--- config.mk ---
export PLATFORM = asap7
export DESIGN_NAME = alu_sequencer
export DESIGN_NICKNAME = d
export VERILOG_FILES = /design/src/rtl/alu_sequencer.sv
export SDC_FILE = /design/constraint.sdc
export NUM_CORES = 1
export LEC_CHECK = 0
export BUFFER_PORTS_ARGS = -buffer_cell BUFx2_ASAP7_75t_R
export CAP_MARGIN = 20
export CORE_ASPECT_RATIO = 0.8
export CORE_MARGIN = 3
export CORE_UTILIZATION = 47
export CORNER = BC
export DETAILED_ROUTE_END_ITERATION = 6
export MAX_ROUTING_LAYER = M5
export PLACE_DENSITY = 0.76
export SLEW_MARGIN = 20
export SYNTH_ARGS = -nofsm -noshare
export SYNTH_HDL_FRONTEND = slang
export SYNTH_HIERARCHICAL = 1
export SYNTH_MINIMUM_KEEP_SIZE = 0
export SYNTH_SLANG_ARGS = --single-unit
--- constraint.sdc ---
# times in ps, capacitances in fF
create_clock -name clk -period 170 [get_ports clk]
set_input_delay 8.5 -clock clk [delete_from_list [all_inputs] [get_ports clk]]
set_output_delay 8.5 -clock clk [all_outputs]
set_load 2 [all_outputs]
--- src/rtl/alu_sequencer.sv ---
// Accumulator sequencer that issues one instruction at a time to an external ALU and holds the result.
// Define ALU_SEQ_SATURATE_EN to clamp ADD/SUB results on carry/borrow instead of wrapping.
`timescale 1ns/1ps

module alu_sequencer_chk #(
  parameter int DATA_WIDTH = 8
) (
  input logic                  clk,
  input logic                  rst,
  input logic [6:0]            ctrl,
  input logic                  instr_ready,
  input logic                  result_valid,
  input logic [DATA_WIDTH-1:0] alu_in1,
  input logic [DATA_WIDTH-1:0] alu_in2
);

  a_ctrl_onehot0: assert property (@(posedge clk) disable iff (rst) $onehot0(ctrl));

  a_handshake_excl: assert property (@(posedge clk) disable iff (rst) !(instr_ready && result_valid));

  a_idle_quiet: assert property (@(posedge clk) disable iff (rst)
    instr_ready |-> (ctrl == 7'b0000000 && alu_in1 == {DATA_WIDTH{1'b0}} && alu_in2 == {DATA_WIDTH{1'b0}}));

endmodule

module alu_sequencer #(
  parameter int DATA_WIDTH  = 8,
  parameter int LOGIC_WIDTH = 4
) (
  input  logic                  clk,
  input  logic                  rst,
  input  logic                  instr_valid,
  output logic                  instr_ready,
  input  logic [2:0]            opcode,
  input  logic [DATA_WIDTH-1:0] operand,
  output logic                  alu_add,
  output logic                  alu_sub,
  output logic                  alu_and,
  output logic                  alu_or,
  output logic                  alu_xor,
  output logic                  alu_inv,
  output logic                  alu_clr,
  output logic [DATA_WIDTH-1:0] alu_in1,
  output logic [DATA_WIDTH-1:0] alu_in2,
  input  logic [DATA_WIDTH-1:0] alu_out,
  input  logic                  alu_overflow,
  output logic [DATA_WIDTH-1:0] acc,
  output logic                  flag_zero,
  output logic                  flag_overflow,
  output logic                  result_valid,
  input  logic                  result_ready
);

  localparam logic [2:0] OP_ADD  = 3'd0;
  localparam logic [2:0] OP_SUB  = 3'd1;
  localparam logic [2:0] OP_AND  = 3'd2;
  localparam logic [2:0] OP_OR   = 3'd3;
  localparam logic [2:0] OP_XOR  = 3'd4;
  localparam logic [2:0] OP_INV  = 3'd5;
  localparam logic [2:0] OP_CLR  = 3'd6;
  localparam logic [2:0] OP_LOAD = 3'd7;

  localparam logic [DATA_WIDTH-1:0] ZERO = {DATA_WIDTH{1'b0}};
`ifdef ALU_SEQ_SATURATE_EN
  localparam logic [DATA_WIDTH-1:0] ONES = {DATA_WIDTH{1'b1}};
`endif

  typedef enum logic [1:0] {
    ST_IDLE  = 2'd0,
    ST_ISSUE = 2'd1,
    ST_HOLD  = 2'd2
  } state_e;

  // Control line order is {clr, inv, xor, or, and, sub, add}; LOAD bypasses the ALU.
  function automatic logic [6:0] ctrl_decode(input logic [2:0] op);
    logic [6:0] lines;
    lines = 7'b0000000;
    case (op)
      OP_ADD:  lines = 7'b0000001;
      OP_SUB:  lines = 7'b0000010;
      OP_AND:  lines = 7'b0000100;
      OP_OR:   lines = 7'b0001000;
      OP_XOR:  lines = 7'b0010000;
      OP_INV:  lines = 7'b0100000;
      OP_CLR:  lines = 7'b1000000;
      default: lines = 7'b0000000;
    endcase
    return lines;
  endfunction

  state_e                  state_q, state_d;
  logic [2:0]              opcode_q, opcode_d;
  logic [DATA_WIDTH-1:0]   operand_q, operand_d;
  logic [DATA_WIDTH-1:0]   acc_q, acc_d;
  logic                    flag_zero_q, flag_zero_d;
  logic                    flag_ovf_q, flag_ovf_d;
  logic [6:0]              ctrl_q, ctrl_d;
  logic [DATA_WIDTH-1:0]   alu_in1_q, alu_in1_d;
  logic [DATA_WIDTH-1:0]   alu_in2_q, alu_in2_d;
  logic                    instr_ready_q, instr_ready_d;
  logic                    result_valid_q, result_valid_d;

  logic [DATA_WIDTH-1:0]   logic_ext_s;
  logic [DATA_WIDTH-1:0]   exec_result_s;
  logic                    exec_ovf_s;

  assign logic_ext_s = {{(DATA_WIDTH-LOGIC_WIDTH){1'b0}}, alu_out[LOGIC_WIDTH-1:0]};

  // Value and overflow the accumulator takes when the instruction in ISSUE retires.
  always_comb begin
    exec_result_s = acc_q;
    exec_ovf_s    = 1'b0;
    case (opcode_q)
      OP_ADD: begin
        exec_ovf_s = alu_overflow;
`ifdef ALU_SEQ_SATURATE_EN
        if (alu_overflow) begin
          exec_result_s = ONES;
        end else begin
          exec_result_s = alu_out;
        end
`else
        exec_result_s = alu_out;
`endif
      end
      OP_SUB: begin
        exec_ovf_s = alu_overflow;
`ifdef ALU_SEQ_SATURATE_EN
        if (alu_overflow) begin
          exec_result_s = ZERO;
        end else begin
          exec_result_s = alu_out;
        end
`else
        exec_result_s = alu_out;
`endif
      end
      OP_AND, OP_OR, OP_XOR, OP_INV, OP_CLR: exec_result_s = logic_ext_s;
      OP_LOAD: exec_result_s = operand_q;
      default: exec_result_s = acc_q;
    endcase
  end

  // Next state plus next values of every registered output.
  always_comb begin
    state_d        = state_q;
    opcode_d       = opcode_q;
    operand_d      = operand_q;
    acc_d          = acc_q;
    flag_zero_d    = flag_zero_q;
    flag_ovf_d     = flag_ovf_q;
    ctrl_d         = 7'b0000000;
    alu_in1_d      = ZERO;
    alu_in2_d      = ZERO;
    instr_ready_d  = 1'b0;
    result_valid_d = 1'b0;
    case (state_q)
      ST_IDLE: begin
        if (instr_valid && instr_ready_q) begin
          state_d   = ST_ISSUE;
          opcode_d  = opcode;
          operand_d = operand;
          ctrl_d    = ctrl_decode(opcode);
          alu_in1_d = acc_q;
          alu_in2_d = operand;
        end else begin
          instr_ready_d = 1'b1;
        end
      end
      ST_ISSUE: begin
        state_d        = ST_HOLD;
        acc_d          = exec_result_s;
        flag_ovf_d     = exec_ovf_s;
        flag_zero_d    = (exec_result_s == ZERO);
        result_valid_d = 1'b1;
      end
      ST_HOLD: begin
        if (result_ready) begin
          state_d       = ST_IDLE;
          instr_ready_d = 1'b1;
        end else begin
          result_valid_d = 1'b1;
        end
      end
      default: begin
        state_d       = ST_IDLE;
        instr_ready_d = 1'b1;
      end
    endcase
  end

  // State and output registers; reset discards any in-flight instruction.
  always_ff @(posedge clk) begin
    if (rst) begin
      state_q        <= ST_IDLE;
      opcode_q       <= 3'd0;
      operand_q      <= ZERO;
      acc_q          <= ZERO;
      flag_zero_q    <= 1'b0;
      flag_ovf_q     <= 1'b0;
      ctrl_q         <= 7'b0000000;
      alu_in1_q      <= ZERO;
      alu_in2_q      <= ZERO;
      instr_ready_q  <= 1'b1;
      result_valid_q <= 1'b0;
    end else begin
      state_q        <= state_d;
      opcode_q       <= opcode_d;
      operand_q      <= operand_d;
      acc_q          <= acc_d;
      flag_zero_q    <= flag_zero_d;
      flag_ovf_q     <= flag_ovf_d;
      ctrl_q         <= ctrl_d;
      alu_in1_q      <= alu_in1_d;
      alu_in2_q      <= alu_in2_d;
      instr_ready_q  <= instr_ready_d;
      result_valid_q <= result_valid_d;
    end
  end

  assign {alu_clr, alu_inv, alu_xor, alu_or, alu_and, alu_sub, alu_add} = ctrl_q;
  assign alu_in1       = alu_in1_q;
  assign alu_in2       = alu_in2_q;
  assign acc           = acc_q;
  assign flag_zero     = flag_zero_q;
  assign flag_overflow = flag_ovf_q;
  assign instr_ready   = instr_ready_q;
  assign result_valid  = result_valid_q;

  alu_sequencer_chk #(
    .DATA_WIDTH(DATA_WIDTH)
  ) u_chk (
    .clk          (clk),
    .rst          (rst),
    .ctrl         (ctrl_q),
    .instr_ready  (instr_ready_q),
    .result_valid (result_valid_q),
    .alu_in1      (alu_in1_q),
    .alu_in2      (alu_in2_q)
  );

endmodule

# Yosys cells after proc, flatten, opt, wreduce, memory -nomap -nowiden
# Cells that the tools add are included.
[op_classes]
addsub = 0
n_eq_ne = 17
n_bitwise = 2
n_lt_le_gt_ge = 0
shifts = 0
div_mod_pow = 0
n_reduce_logical = 10
multipliers = 0
mux = 11
[ops]
columns = ["cell", "count"]
rows = [
  ["$pmux 7 s7", 1],
  ["$pmux 8 s3", 1],
  ["$eq 3x3->1 const B", 7],
  ["$eq 3x2->1 const B", 4],
  ["$logic_not 8->1", 1],
  ["$eq 3x1->1 const B", 2],
  ["$logic_not 3->1", 2],
  ["$pmux 2 s3", 1],
  ["$reduce_or 5->1", 1],
  ["$mux 1", 4],
  ["$mux 2", 2],
  ["$ne 2x2->1 const B", 2],
  ["$reduce_and 2->1", 2],
  ["$pmux 1 s3", 1],
  ["$reduce_or 3->1", 1],
  ["$eq 2x1->1 const B", 1],
  ["$eq 2x2->1 const B", 1],
  ["$logic_not 2->1", 1],
  ["$not 1->1", 2],
  ["$pmux 1 s2", 1],
  ["$reduce_or 2->1", 1],
  ["$logic_and 1x1->1", 1],
]
[totals]
inputBits = 24
latchBits = 0
romBits = 0
n_memories = 0
ram_bits = 0
register_bits = 48

# Logic depth before layout (Yosys ltp)
# Gate-level depths: netlist of run 1.
[depth]
word_depth = 4
ltp_mapped = 6
mapped_depth_nobuf = 4

# Least setup slack after synthesis of run 1
# Ideal clock, no wire load.
[synth_path]
path_kind = "register to register"
from = "reg state_q[1]"
to = "reg ctrl_q[6]"
n_path_buf = 2
stages_incl_launch_ff = 7
required_ps = 154.6
arrival_ps = 154.8
path_slack_ps = -0.2
path_cell_list = "DFFHQNx1 INVx1 OR5x1 BUFx6f INVx8 BUFx12f AND4x2"
[synth_between]
elab_chain_cells = 3
[synth_lines]
columns = ["element", "line_no", "source"]
rows = [
  ["start: declaration", "91", "state_e state_q, state_d;"],
  ["start signal: assignment", "207", "state_q <= state_d;"],
  ["$logic_not 2->1", "157", "case (state_q)"],
  ["$not 1->1 (no line)", "--", ""],
  ["$reduce_or 3->1 (no line)", "--", ""],
  ["end signal: assignment", "213", "ctrl_q <= ctrl_d;"],
  ["end: declaration", "97", "logic [6:0] ctrl_q, ctrl_d;"],
]
# Every way passes these cells.
# A chain may end at the register's enable or synchronous reset.

# Worst setup path in the final report of run 1
[layout_path]
from = "reg opcode_q[0]"
to = "reg flag_zero_q (netlist: flag_zero)"
[layout_between]
elab_chain_cells = 4
[layout_lines]
columns = ["element", "line_no", "source"]
rows = [
  ["start: declaration", "92", "logic [2:0] opcode_q, opcode_d;"],
  ["start signal: assignment", "208", "opcode_q <= opcode_d;"],
  ["$eq 3x2->1, or another cell as far along", "113", "case (opcode_q)"],
  ["$reduce_or 5->1 or $reduce_or 2->1 (tied branches)", "--", ""],
  ["$pmux 8 s3 *", "113", ""],
  ["$logic_not 8->1 *", "174", "flag_zero_d = (exec_result_s == ZERO);"],
  ["end signal: assignment", "211", "flag_zero_q <= flag_zero_d;"],
  ["end: declaration", "95", "logic flag_zero_q, flag_zero_d;"],
]
# Mark *: on every way between the ends. The rest lies on a longest branch, timed or not.

==> results.md, run 1 <==
| Metric | This run | Unit |
|---|---|---|
| Later-pin clock latency in the skew report | 42 | ps |
| Hold Fails Final Rpt | 0 | - |
| CP startpoint kind | register | - |
| Setup crit end kind | register | - |
| Worst reg-to-reg path cell count | 4 | - |
| Placed standard-cell area | 32.27 | sq um |
| Overall power of the completed layout | 0.9055 | mW |
| Power share of the combinational group | 18.0 | % |
| Wire length of the first global-routing pass | 955 | um |
| Number of instances resized during post-cts repair | 0 | - |
| Non-filler instance count after layout | 350 | - |
| Min Tclk post-route | 165.8 | ps |
| Routed M4 length | 114 | um |
| Leakage | 21.55 | nW |
| Post-layout net count | 325 | - |
| Peak VDD IR | 6343 | uV |
| Cells after DPL | 306 | - |
| Net load switching power | 0.2377 | mW |
| Post-synthesis average cell area | 0.1325 | sq um |
| Setup crit end | flag_zero | - |
| Number of search-and-repair iterations in the first detailed-routing pass | 4 | - |
| Levels on crit path | 4 | - |
| Post-synthesis sequential area ratio | 51.53 | % |
| Final setup violating endpoints | 0 | - |
| Worst path cell trace | NOR3x1 -> OA21x2 -> AND5x1 -> AO32x1 | - |
| Syn Inst Count | 205 | - |
| Critical path origin | opcode_q[0] | - |
| Largest stage delay on the critical path | 63 | ps |
| Length of routed wiring on M2 | 232 | um |
| Data arrival time of the worst path | 199 | ps |
| Slowest-stage cell, CP | DFFHQNx1 | - |
| Initial core utilization | 49.76 | % |
| Cell-internal power | 0.6677 | mW |
| Vias after detailed routing | 1,946 | - |
| Clock tree buffer depth | 2 | - |
| TritonCTS clock tree | built | - |
| Netlist Area Pre-Place | 27.16 | sq um |
| Number of pins with negative max-slew slack in the final report | 0 | - |
| Max-cap violations | 0 | - |
| Result of the run | complete, no violations | - |
| Post-Route Utilization | 65.63 | % |
| Worst-Margin Slew | 56.84 | ps |
| Standard cell core area | 54.59 | sq um |
| Num Clock Sinks | 48 | - |
| Sw Ratio | 26.25 | % |
| Net count after synthesis | 229 | - |
| Final std cell area, no fill | 35.82 | sq um |
| Die Ht | 12.80 | um |
| Share of total power in the clock network | 29.4 | % |
| Number of warning messages in the yosys log | 32 | - |
| Crit-path leading delay family | flip-flops | - |
| I/O Buffers | 58 | - |
| Source of the worst register-to-register timing path | opcode_q[0] | - |
| DRC errors left | 0 | - |
| Setup repair after global routing missed its margin | no | - |
| Number of antenna repair diodes | 0 | - |
| Overall Global Routing Usage | 5.244 | % |
| Critical Setup Path Class | reg2reg | - |
| End of the worst register-to-register path | flag_zero | - |
| Routed len/inst | 1.757 | um |
| Required time at the endpoint of the critical path | 203 | ps |
| H-tree depth | 2 | - |
| Clock skew after layout | 4.344 | ps |
| Library cell used as clock root buffer | BUFx2 | - |
| Die W | 14.50 | um |
| Initial detailed-routing violation count | 53 | - |
| Reg-to-reg setup timing slack | 4 | ps |
| Count of distinct cell types in the synthesized netlist | 25 | - |
| Share of post-route cells with drive strength above 1 | 50.99 | % |
| Routability cong. | 0.5551 | - |
| Part of the power in registers | 52.6 | % |
| Fill count | 284 | - |
| Full die area | 185.6 | sq um |
| Final ANT Viol Nets | 0 | - |
| Clock transition at the registers of the reported paths | 33 | ps |
| IO Count | 59 | - |
| Fin crit share | 97.54 | % |
| Seq cells post-synth | 48 | - |
| CTS Buf Count | 5 | - |
| Largest fanout on the critical path | 10 | - |
| P&R area growth vs syn | 31.88 | % |
| Final Routed Wirelength | 615 | um |
| Worst slew slack as a fraction of its limit | 82.24 | % |
| M3 layer wire length in the routed design | 234 | um |
| Post-Route Setup TNS | 0 | ps |
| Class of the worst hold path | in2reg | - |
| Maximum number of pins on one net before global-route repair | 23 | - |
| Combined buffer and inverter count along the critical path | 0 | - |
| Number of setup buffers added after CTS | 0 | - |
| Standard-cell row count | 24 | - |
| Via/cell ratio | 5.560 | - |
| Peak Freq | 6.031 | GHz |
| Global route overflow | 0 | - |
| Power per cell area | 25,280 | nW/um^2 |
| Via count of the first global-routing pass | 1,834 | - |
| Sum of net half-perimeters after detailed placement | 477.1 | um |
==> logic make-up after synthesis <==
family                 after synthesis  share of synthesized area (%)
AND/OR/NAND/NOR                     61                          21.52
AO/OA/AOI/OAI                       33                          13.85
flip-flops                          48                          51.53
buffers and inverters               63                          13.10
==> final cells by class <==
class                           count  area [sq um]  area share [%]
Clock buffer                        7        0.8311           2.320
Clock inverter                      1        0.1021          0.2849
Inverter                           52         2.391           6.675
Multi-Input combinational cell     94         9.608           26.82
Sequential cell                    48         14.00           39.07
Tap cell                           48         1.400           3.907
Timing Repair Buffer              100         7.494           20.92
==> tightest hold or removal path, stage by stage <==
cell and delay [ps]:
BUFx2 11, BUFx2 12, BUFx2 13, AND2x2 14
==> through the flow <==
step           hold slack, ps  worst slack [ps]
5_1_grt                0.2011           0.09007
4_1_cts                0.3976             4.326
2_1_floorplan           8.742           -0.2008
3_3_place_gp            22.58             9.744
3_5_place_dp            22.51             4.882
6_report                2.000             4.186
==> state kept, by name (all words and copies together), names as in the netlist <==
name	flops
alu_in1	8
operand_q	8
acc	8
opcode_q	3
alu_in2	8
result_valid	1
flag_zero	1
instr_ready	1
state_q	2
ctrl_q	7
flag_overflow	1
==> cells in the final DEF, fill, tap and decap left out <==
| cell | netlist | final |
|---|---|---|
| AND2x2 | 10 | 10 |
| AND4x1 | 1 | 1 |
| AND4x2 | 6 | 6 |
| AND5x1 | 2 | 2 |
| AO21x1 | 2 | 2 |
| AO32x1 | 1 | 1 |
| AOI21x1 | 2 | 2 |
| AOI221x1 | 1 | 1 |
| BUFx12 | 0 | 2 |
| BUFx2 | 6 | 99 |
| BUFx3 | 2 | 4 |
| BUFx6f | 2 | 2 |
| DFFHQNx1 | 48 | 48 |
| INVx1 | 50 | 50 |
| INVx2 | 1 | 1 |
| INVx5 | 0 | 1 |
| INVx8 | 1 | 1 |
| NAND2x1 | 21 | 21 |
| NOR2x1 | 8 | 8 |
| NOR3x1 | 1 | 1 |
| OA211x2 | 19 | 19 |
| OA21x2 | 8 | 8 |
| OR3x1 | 1 | 1 |
| OR4x1 | 9 | 9 |
| OR4x2 | 1 | 1 |
| OR5x1 | 1 | 1 |
==> metal layers <==
| layer | vias up | track usage (%) | share of wire [%] |
|---|---|---|---|
| M1 | 844 | - | - |
| M2 | 957 | 8.044 | 38 |
| M3 | 110 | 6.356 | 38 |
| M4 | 35 | 4.180 | 19 |
| M5 | 0 | 1.538 | 5.4 |
| M6 | 0 | - | 0 |
| M7 | - | - | 0 |
==> timing repair <==
action / in CTS / in global routing
setup endpoints to repair: 0 / 0
endpoints found under the hold margin: 31 / 1
hold buffers: 35 / 1
==> how the worst min path moves through the flow <==
stage	from	endpoint	slack, ps	depth (start not counted)
floorplan	opcode[2]	ctrl_q[4]	9	1
detailed placement	rst	result_valid	23	2
global placement	rst	state_q[1]	23	2
global route	operand[1]	alu_in2[1]	0.2	4
finish	operand[5]	alu_in2[5]	2	4
CTS	operand[5]	alu_in2[5]	0.4	4
==> power by group through the flow <==
stage               Clock, mW  Combinational (mW)  Sequential (mW)
floorplan                   0               0.111            0.490
global placement            0               0.144            0.492
CTS                     0.270               0.163            0.476
global route            0.282               0.172            0.478
detailed placement          0               0.145            0.493
finish                  0.266               0.163            0.476
==> synthesized netlist by cell type <==
master | count | area (sq um)
OA21x2 | 8 | 0.8165
INVx1 | 50 | 2.187
NAND2x1 | 21 | 1.837
AND4x1 | 1 | 0.1021
INVx8 | 1 | 0.1458
AOI221x1 | 1 | 0.2041
OR5x1 | 1 | 0.1166
OR4x2 | 1 | 0.1166
AND2x2 | 10 | 0.8748
OR4x1 | 9 | 0.9185
AND4x2 | 6 | 0.6998
INVx2 | 1 | 0.05832
BUFx6f | 2 | 0.2916
OR3x1 | 1 | 0.08748
AOI21x1 | 2 | 0.2333
DFFHQNx1 | 48 | 14.00
BUFx12f | 1 | 0.2624
AND5x1 | 2 | 0.2333
BUFx2 | 6 | 0.4374
AO21x1 | 2 | 0.1750
NOR2x1 | 8 | 0.6998
OA211x2 | 19 | 2.216
AO32x1 | 1 | 0.1166
NOR3x1 | 1 | 0.1604
BUFx3 | 2 | 0.1750
No activity file was read; power rests on OpenSTA's default activity.
==> inputs of run 2 (changes only) <==
--- a/config.mk
+++ b/config.mk
@@ -7,13 +7,16 @@
 export LEC_CHECK = 0
 export BUFFER_PORTS_ARGS = -buffer_cell BUFx2_ASAP7_75t_R
 export CAP_MARGIN = 20
+export CELL_PAD_IN_SITES_DETAIL_PLACEMENT = 2
+export CELL_PAD_IN_SITES_GLOBAL_PLACEMENT = 2
 export CORE_ASPECT_RATIO = 0.8
 export CORE_MARGIN = 3
-export CORE_UTILIZATION = 47
+export CORE_UTILIZATION = 33
 export CORNER = BC
 export DETAILED_ROUTE_END_ITERATION = 6
+export GPL_TIMING_DRIVEN = 0
 export MAX_ROUTING_LAYER = M5
-export PLACE_DENSITY = 0.76
+export PLACE_DENSITY_LB_ADDON = 0.1
 export SLEW_MARGIN = 20
 export SYNTH_ARGS = -nofsm -noshare
 export SYNTH_HDL_FRONTEND = slang
==> constraint.sdc (replaced) <==
# times in ps, capacitances in fF
create_clock -name clk -period 190 [get_ports clk]
set_input_delay 9.5 -clock clk [delete_from_list [all_inputs] [get_ports clk]]
set_output_delay 9.5 -clock clk [all_outputs]
set_load 2 [all_outputs]
==> run 2 against run 1 <==
Die area is 23% higher; power is 15% lower; critical path type unchanged; via count is 4.0% higher; largest cell class unchanged; wire length is 16% higher; worst setup slack better by 3.8 ps; clock power is 29% lower; utilization is 20 points lower; fmax is 8.9% lower; register-to-register slack better by 4 ps.
==> results.md, run 2 (same netlist as run 1, synthesis figures left out) <==
| Metric | This run | Unit | vs previous |
|---|---|---|---|
| P&R area growth vs syn | 34.19 | % |  |
| Num Clock Sinks | 48 | - | unchanged |
| Initial core utilization | 34.35 | % | -15 points |
| Clock tree buffer depth | 2 | - | unchanged |
| Standard-cell row count | 29 | - | +21% |
| Via/cell ratio | 5.527 | - | -0.59% |
| I/O Buffers | 57 | - | -1.7% |
| Via count of the first global-routing pass | 2,036 | - | +11% |
| Final Routed Wirelength | 715 | um | +16% |
| Wire length of the first global-routing pass | 1084 | um | +14% |
| Routability cong. | 0.5433 | - | -2.1% |
| Final std cell area, no fill | 36.45 | sq um | +1.7% |
| Global route overflow | 0 | - | unchanged |
| Reg-to-reg setup timing slack | 8 | ps | +4 ps |
| Final setup violating endpoints | 0 | - | unchanged |
| End of the worst register-to-register path | ctrl_q[6] | - |  |
| Clock transition at the registers of the reported paths | 35 | ps | +2 ps |
| Number of setup buffers added after CTS | 0 | - | unchanged |
| Leakage | 21.78 | nW | +1.0% |
| Worst slew slack as a fraction of its limit | 87.58 | % | +5.3 points |
| DRC errors left | 0 | - | unchanged |
| Hold-critical path depth | 4 | - | unchanged |
| Final ANT Viol Nets | 0 | - | unchanged |
| H-tree depth | 2 | - | unchanged |
| Max-cap violations | 0 | - | unchanged |
| Overall power of the completed layout | 0.7661 | mW | -15% |
| Worst reg-to-reg path cell count | 6 | - | +2 |
| Standard cell core area | 79.07 | sq um | +45% |
| Fin crit share | 95.79 | % | -1.7 points |
| Setup crit end kind | register | - |  |
| Hold Fails Final Rpt | 0 | - | unchanged |
| CP startpoint kind | register | - |  |
| Critical path origin | state_q[1] | - |  |
| Initial detailed-routing violation count | 17 | - | -68% |
| Required time at the endpoint of the critical path | 224 | ps | +21 ps |
| CTS Buf Count | 5 | - | unchanged |
| Cells after DPL | 320 | - | +4.6% |
| Routed len/inst | 1.954 | um | +11% |
| Vias after detailed routing | 2,023 | - | +4.0% |
| Peak VDD IR | 4432 | uV | -30% |
| Post-Route Setup TNS | 0 | ps | unchanged |
| Full die area | 227.8 | sq um | +23% |
| Clock skew after layout | 4.529 | ps | +0.1851 ps |
| Critical Setup Path Class | reg2reg | - |  |
| Overall Global Routing Usage | 4.908 | % | -0.34 points |
| Critical hold path startpoint | operand[1] | - |  |
| IO Count | 59 | - | unchanged |
| Setup repair after global routing missed its margin | no | - |  |
| Most used cells in the layout excluding fill and tap cells | BUFx2, INVx1, DFFHQNx1, NAND2x1, OA211x2 | - |  |
| Library cell used as clock root buffer | BUFx2 | - |  |
| Sum of net half-perimeters after detailed placement | 551.5 | um | +16% |
| Share of post-route cells with drive strength above 1 | 52.27 | % | +1.3 points |
| Number of search-and-repair iterations in the first detailed-routing pass | 2 | - | -2 |
| Peak Freq | 5.494 | GHz | -8.9% |
| Die W | 16.14 | um | +11% |
| Worst-Margin Slew | 39.76 | ps | -17.08 ps |
| Source of the worst register-to-register timing path | state_q[1] | - |  |
| Maximum number of pins on one net before global-route repair | 16 | - | -30% |
| Number of pins with negative max-slew slack in the final report | 0 | - | unchanged |
| Later-pin clock latency in the skew report | 43 | ps | about the same |
| Most common cell after layout, fill and taps aside | BUFx2 | - |  |
| Hold Path Sink | alu_in2[1] | - |  |
| Placed standard-cell area | 33.01 | sq um | +2.3% |
| Class of the worst hold path | in2reg | - |  |
| Power per cell area | 21,020 | nW/um^2 | -17% |
| Data arrival time of the worst path | 216 | ps | +17 ps |
| Result of the run | complete, no violations | - |  |
| Number of antenna repair diodes | 0 | - | unchanged |
| TritonCTS clock tree | built | - |  |
| Non-filler instance count after layout | 366 | - | +4.6% |
| Largest fanout on the critical path | 10 | - | unchanged |
| Min Tclk post-route | 182.0 | ps | +16.20 ps |
| Post-layout net count | 331 | - | +1.8% |
| Die Ht | 14.11 | um | +10% |
==> run 2: cell count changes in the layout (fill, tap and decap cells not counted) <==
| cell | previous run | this run |
|---|---|---|
| BUFx4f | 0 | 1 |
| BUFx12 | 2 | 0 |
| INVx3 | 0 | 1 |
| DFFHQNx2 | 0 | 1 |
| BUFx2 | 99 | 106 |
| BUFx12f | 0 | 1 |
| BUFx3 | 4 | 2 |
| DFFHQNx1 | 48 | 47 |
==> run 2: how the worst max path moves through the flow <==
stage / endpoint / slack (ps) / depth (start not counted)
global placement: ctrl_q[6] / 9 / 6
detailed placement: ctrl_q[6] / 8 / 6
floorplan: ctrl_q[6] / 20 / 6
CTS: ctrl_q[6] / 6 / 6
global route: ctrl_q[6] / 3 / 6
finish: ctrl_q[6] / 8 / 6
==> run 2: per-layer routing <==
metal / track usage [%] / routed length, um / part of all wire [%]
M6: - / 0 / 0
M3: 6.757 / 302 / 42
M5: 1.453 / 42 / 5.9
M4: 2.881 / 88 / 12
M2: 7.499 / 282 / 39
M7: - / 0 / 0
==> run 2: final cells by class <==
class,instances,area (sq um)
sequential,48,14.01
tap,58,1.691
clock buffer,6,0.4811
multi-input combinational,94,9.608
fill,545,42.62
buffer,11,1.166
inverter,52,2.391
clock inverter,2,0.1750
timing repair buffer,95,6.926
==> run 2: critical path: stages (launching register included) <==
cell      delay [ps]
DFFHQNx2          55
INVx1             11
OR5x1             32
BUFx6f            19
INVx8             10
BUFx12f           14
AND4x2            25
==> run 2: per-stage QoR <==
stage / setup WS [ps] / hold slack [ps] / utilization (%)
floorplan: 19.80 / 9.742 / -
global placement: 9.494 / 17.40 / 41.75
detailed placement: 7.720 / 17.61 / 41.75
CTS: 5.705 / 0.03358 / 45.90
global route: 2.679 / 0.2527 / 46.10
finish: 7.990 / 2.085 / 46.10
==> run 2: where the power goes <==
| part | total, mW | internal (mW) | switching, mW |
|---|---|---|---|
| sequential | 0.425 | 0.412 | 0.0139 |
| combinational | 0.152 | 0.0768 | 0.0752 |
| clock | 0.189 | 0.0569 | 0.132 |
| total | 0.766 | 0.545 | 0.221 |
==> run 2: what timing repair did <==
action	CTS	global route
hold buffers	36	2
endpoints found under the setup margin	0	4
endpoints found under the hold margin	32	2
resized for setup	0	1
==> inputs of run 3 (changes only) <==
--- a/config.mk
+++ b/config.mk
@@ -11,7 +11,7 @@
 export CELL_PAD_IN_SITES_GLOBAL_PLACEMENT = 2
 export CORE_ASPECT_RATIO = 0.8
 export CORE_MARGIN = 3
-export CORE_UTILIZATION = 33
+export CORE_UTILIZATION = 35
 export CORNER = BC
 export DETAILED_ROUTE_END_ITERATION = 6
 export GPL_TIMING_DRIVEN = 0
==> constraint.sdc (replaced) <==
# times in ps, capacitances in fF
create_clock -name clk -period 210 [get_ports clk]
set_input_delay 10.5 -clock clk [delete_from_list [all_inputs] [get_ports clk]]
set_output_delay 10.5 -clock clk [all_outputs]
set_load 2 [all_outputs]
==> run 3 against run 2 <==
Sequential cell count is the same; sequential share of layout area shrank 0.10 points; clock-buffer cell count grew 1; largest cell class unchanged.
==> results.md, run 3 (same netlist as run 1, synthesis figures left out) <==
| Metric | This run | Unit | vs previous |
|---|---|---|---|
| Result of the run | complete, no violations | - |  |
| Post-Route Setup TNS | 0 | ps | unchanged |
| Critical Setup Path Class | reg2reg | - |  |
| I/O Buffers | 57 | - | unchanged |
| CP startpoint kind | register | - |  |
| Initial core utilization | 36.76 | % | +2.4 points |
| Data arrival time of the worst path | 231 | ps | +15 ps |
| P&R area growth vs syn | 34.40 | % |  |
| Sum of net half-perimeters after detailed placement | 564.3 | um | +2.3% |
| Area of combinational cells with multiple inputs | 9.608 | sq um | unchanged |
| Standard-cell row count | 28 | - | -3.4% |
| Number of setup buffers added after CTS | 0 | - | unchanged |
| Cells after DPL | 318 | - | -0.63% |
| Routed len/inst | 2.069 | um | +5.9% |
| TritonCTS clock tree | built | - |  |
| Largest stage delay on the critical path | 56 | ps | about the same |
| Overall Global Routing Usage | 5.316 | % | +0.41 points |
| Non-filler instance count after layout | 362 | - | -1.1% |
| Post-layout net count | 329 | - | -0.60% |
| Register area | 14.00 | sq um | -0.10% |
| Hold Path Sink | acc[7] | - |  |
| Number of hold buffers added after cts | 34 | - | -5.6% |
| Hold-critical path depth | 4 | - | unchanged |
| Full die area | 220.0 | sq um | -3.5% |
| Hold Fails Final Rpt | 0 | - | unchanged |
| Die W | 15.85 | um | -1.8% |
| Combined buffer and inverter count along the critical path | 5 | - | +1 |
| Post-Route Utilization | 49.41 | % | +3.3 points |
| Maximum number of pins on one net before global-route repair | 16 | - | unchanged |
| Reg-to-reg setup timing slack | 16 | ps | +8 ps |
| Wire length of the first global-routing pass | 1124 | um | +3.7% |
| Clock transition at the registers of the reported paths | 34 | ps | about the same |
| Via count of the first global-routing pass | 2,083 | - | +2.3% |
| Number of antenna repair diodes | 0 | - | unchanged |
| Initial detailed-routing violation count | 43 | - | +26 |
| Routability cong. | 0.5309 | - | -2.3% |
| Crit-path leading delay family | buffers and inverters | - |  |
| Standard cell core area | 73.89 | sq um | -6.5% |
| Worst path cell trace | INVx1 -> OR5x1 -> BUFx6f -> INVx8 -> BUFx12f -> AND4x2 -> BUFx2 | - |  |
| Number of search-and-repair iterations in the first detailed-routing pass | 2 | - | unchanged |
| Fill count | 514 | - | -5.7% |
| Setup repair after global routing missed its margin | no | - |  |
| Final ANT Viol Nets | 0 | - | unchanged |
| Worst slew slack as a fraction of its limit | 86.91 | % | -0.67 points |
| Source of the worst register-to-register timing path | state_q[1] | - |  |
| H-tree depth | 2 | - | unchanged |
| Required time at the endpoint of the critical path | 246 | ps | +23 ps |
| CTS Buf Count | 5 | - | unchanged |
| Power per cell area | 20,340 | nW/um^2 | -3.2% |
| End of the worst register-to-register path | ctrl_q[6] | - |  |
| Worst-Margin Slew | 41.89 | ps | +2.131 ps |
| Worst reg-to-reg path cell count | 7 | - | +1 |
| Largest fanout on the critical path | 10 | - | unchanged |
| IO Count | 59 | - | unchanged |
| Leakage | 21.97 | nW | +0.87% |
| Number of pins with negative max-slew slack in the final report | 0 | - | unchanged |
| Die Ht | 13.88 | um | -1.7% |
| Slowest-stage cell, CP | DFFHQNx1 | - |  |
| Most used cells in the layout excluding fill and tap cells | BUFx2, INVx1, DFFHQNx1, NAND2x1, OA211x2 | - |  |
| Clock tree buffer depth | 2 | - | unchanged |
| Fin crit share | 92.42 | % | -3.4 points |
| DRC errors left | 0 | - | unchanged |
| Peak VDD IR | 4716 | uV | +6.4% |
| Critical hold path startpoint | rst | - |  |
| Max-cap violations | 0 | - | unchanged |
| Vias after detailed routing | 2,018 | - | -0.25% |
| Final Routed Wirelength | 749 | um | +4.8% |
| Via/cell ratio | 5.575 | - | +0.86% |
| Setup crit end kind | register | - |  |
| Class of the worst hold path | in2reg | - |  |
| Clock skew after layout | 5.100 | ps | +0.5704 ps |
| Num Clock Sinks | 48 | - | unchanged |
| Final setup violating endpoints | 0 | - | unchanged |
| Share of post-route cells with drive strength above 1 | 51.63 | % | -0.64 points |
| Min Tclk post-route | 194.1 | ps | +12.08 ps |
| Global route overflow | 0 | - | unchanged |
| Later-pin clock latency in the skew report | 43 | ps | about the same |
| Most common cell after layout, fill and taps aside | BUFx2 | - |  |
| Peak Freq | 5.152 | GHz | -6.2% |
| Number of instances resized during post-cts repair | 0 | - | unchanged |
| Library cell used as clock root buffer | BUFx2 | - |  |
[run 3: changes by cell type in the layout (fill, tap and decap cells not counted), sizes merged]
| cell | before | now |
|---|---|---|
| BUF | 112 | 111 |
| INV | 54 | 53 |
[run 3: area by class of cell]
| class | count | area share, % |
|---|---|---|
| Sequential cell | 48 | 38.34 |
| Clock inverter | 1 | 0.2796 |
| Buffer | 11 | 3.195 |
| Inverter | 52 | 6.550 |
| Tap cell | 56 | 4.473 |
| Multi-Input combinational cell | 94 | 26.32 |
| Clock buffer | 7 | 2.276 |
| Timing Repair Buffer | 93 | 18.57 |
[run 3: per-layer routing]
layer	track usage, %	routed length (um)	part of all wire, %
M2	7.797	283	38
M3	7.792	341	46
M4	3.446	103	14
M5	1.012	21	2.8
M6	-	0	0
M7	-	0	0
[run 3: how the worst max path moves through the flow]
| stage | startpoint | endpoint | slack, ps | cells past startpoint |
|---|---|---|---|---|
| 2_1_floorplan | state_q[1] | ctrl_q[6] | 40 | 6 |
| 3_3_place_gp | state_q[1] | operand_q[2] | 30 | 5 |
| 3_5_place_dp | state_q[1] | ctrl_q[6] | 29 | 6 |
| 4_1_cts | state_q[1] | ctrl_q[6] | 17 | 7 |
| 5_1_grt | state_q[1] | ctrl_q[6] | 9 | 7 |
| 6_report | state_q[1] | ctrl_q[6] | 16 | 7 |
[run 3: worst register-to-register path: stages (launching register included)]
cell      delay, ps
DFFHQNx1         56
INVx1            12
OR5x1            33
BUFx6f           19
INVx8            15
BUFx12f          14
AND4x2           26
BUFx2            13
[run 3: per-stage QoR]
step	hold slack, ps	area, sq um	worst slack [ps]	power (mW)
floorplan	10.74	27.16	39.80	0.4864
global placement	18.19	32.95	30.28	0.5209
detailed placement	18.49	32.95	29.29	0.5222
CTS	0.6021	36.36	16.84	0.7459
global route	0.5296	36.51	8.944	0.7652
finish	2.642	36.51	15.91	0.7427
[run 3: power breakdown]
group / leakage (nW) / switching, mW / internal [mW] / total [mW]
Combinational: 13.4 / 0.0687 / 0.0689 / 0.138
Clock: 0.756 / 0.118 / 0.102 / 0.220
Sequential: 7.82 / 0.0124 / 0.372 / 0.385
Total: 22.0 / 0.199 / 0.543 / 0.743
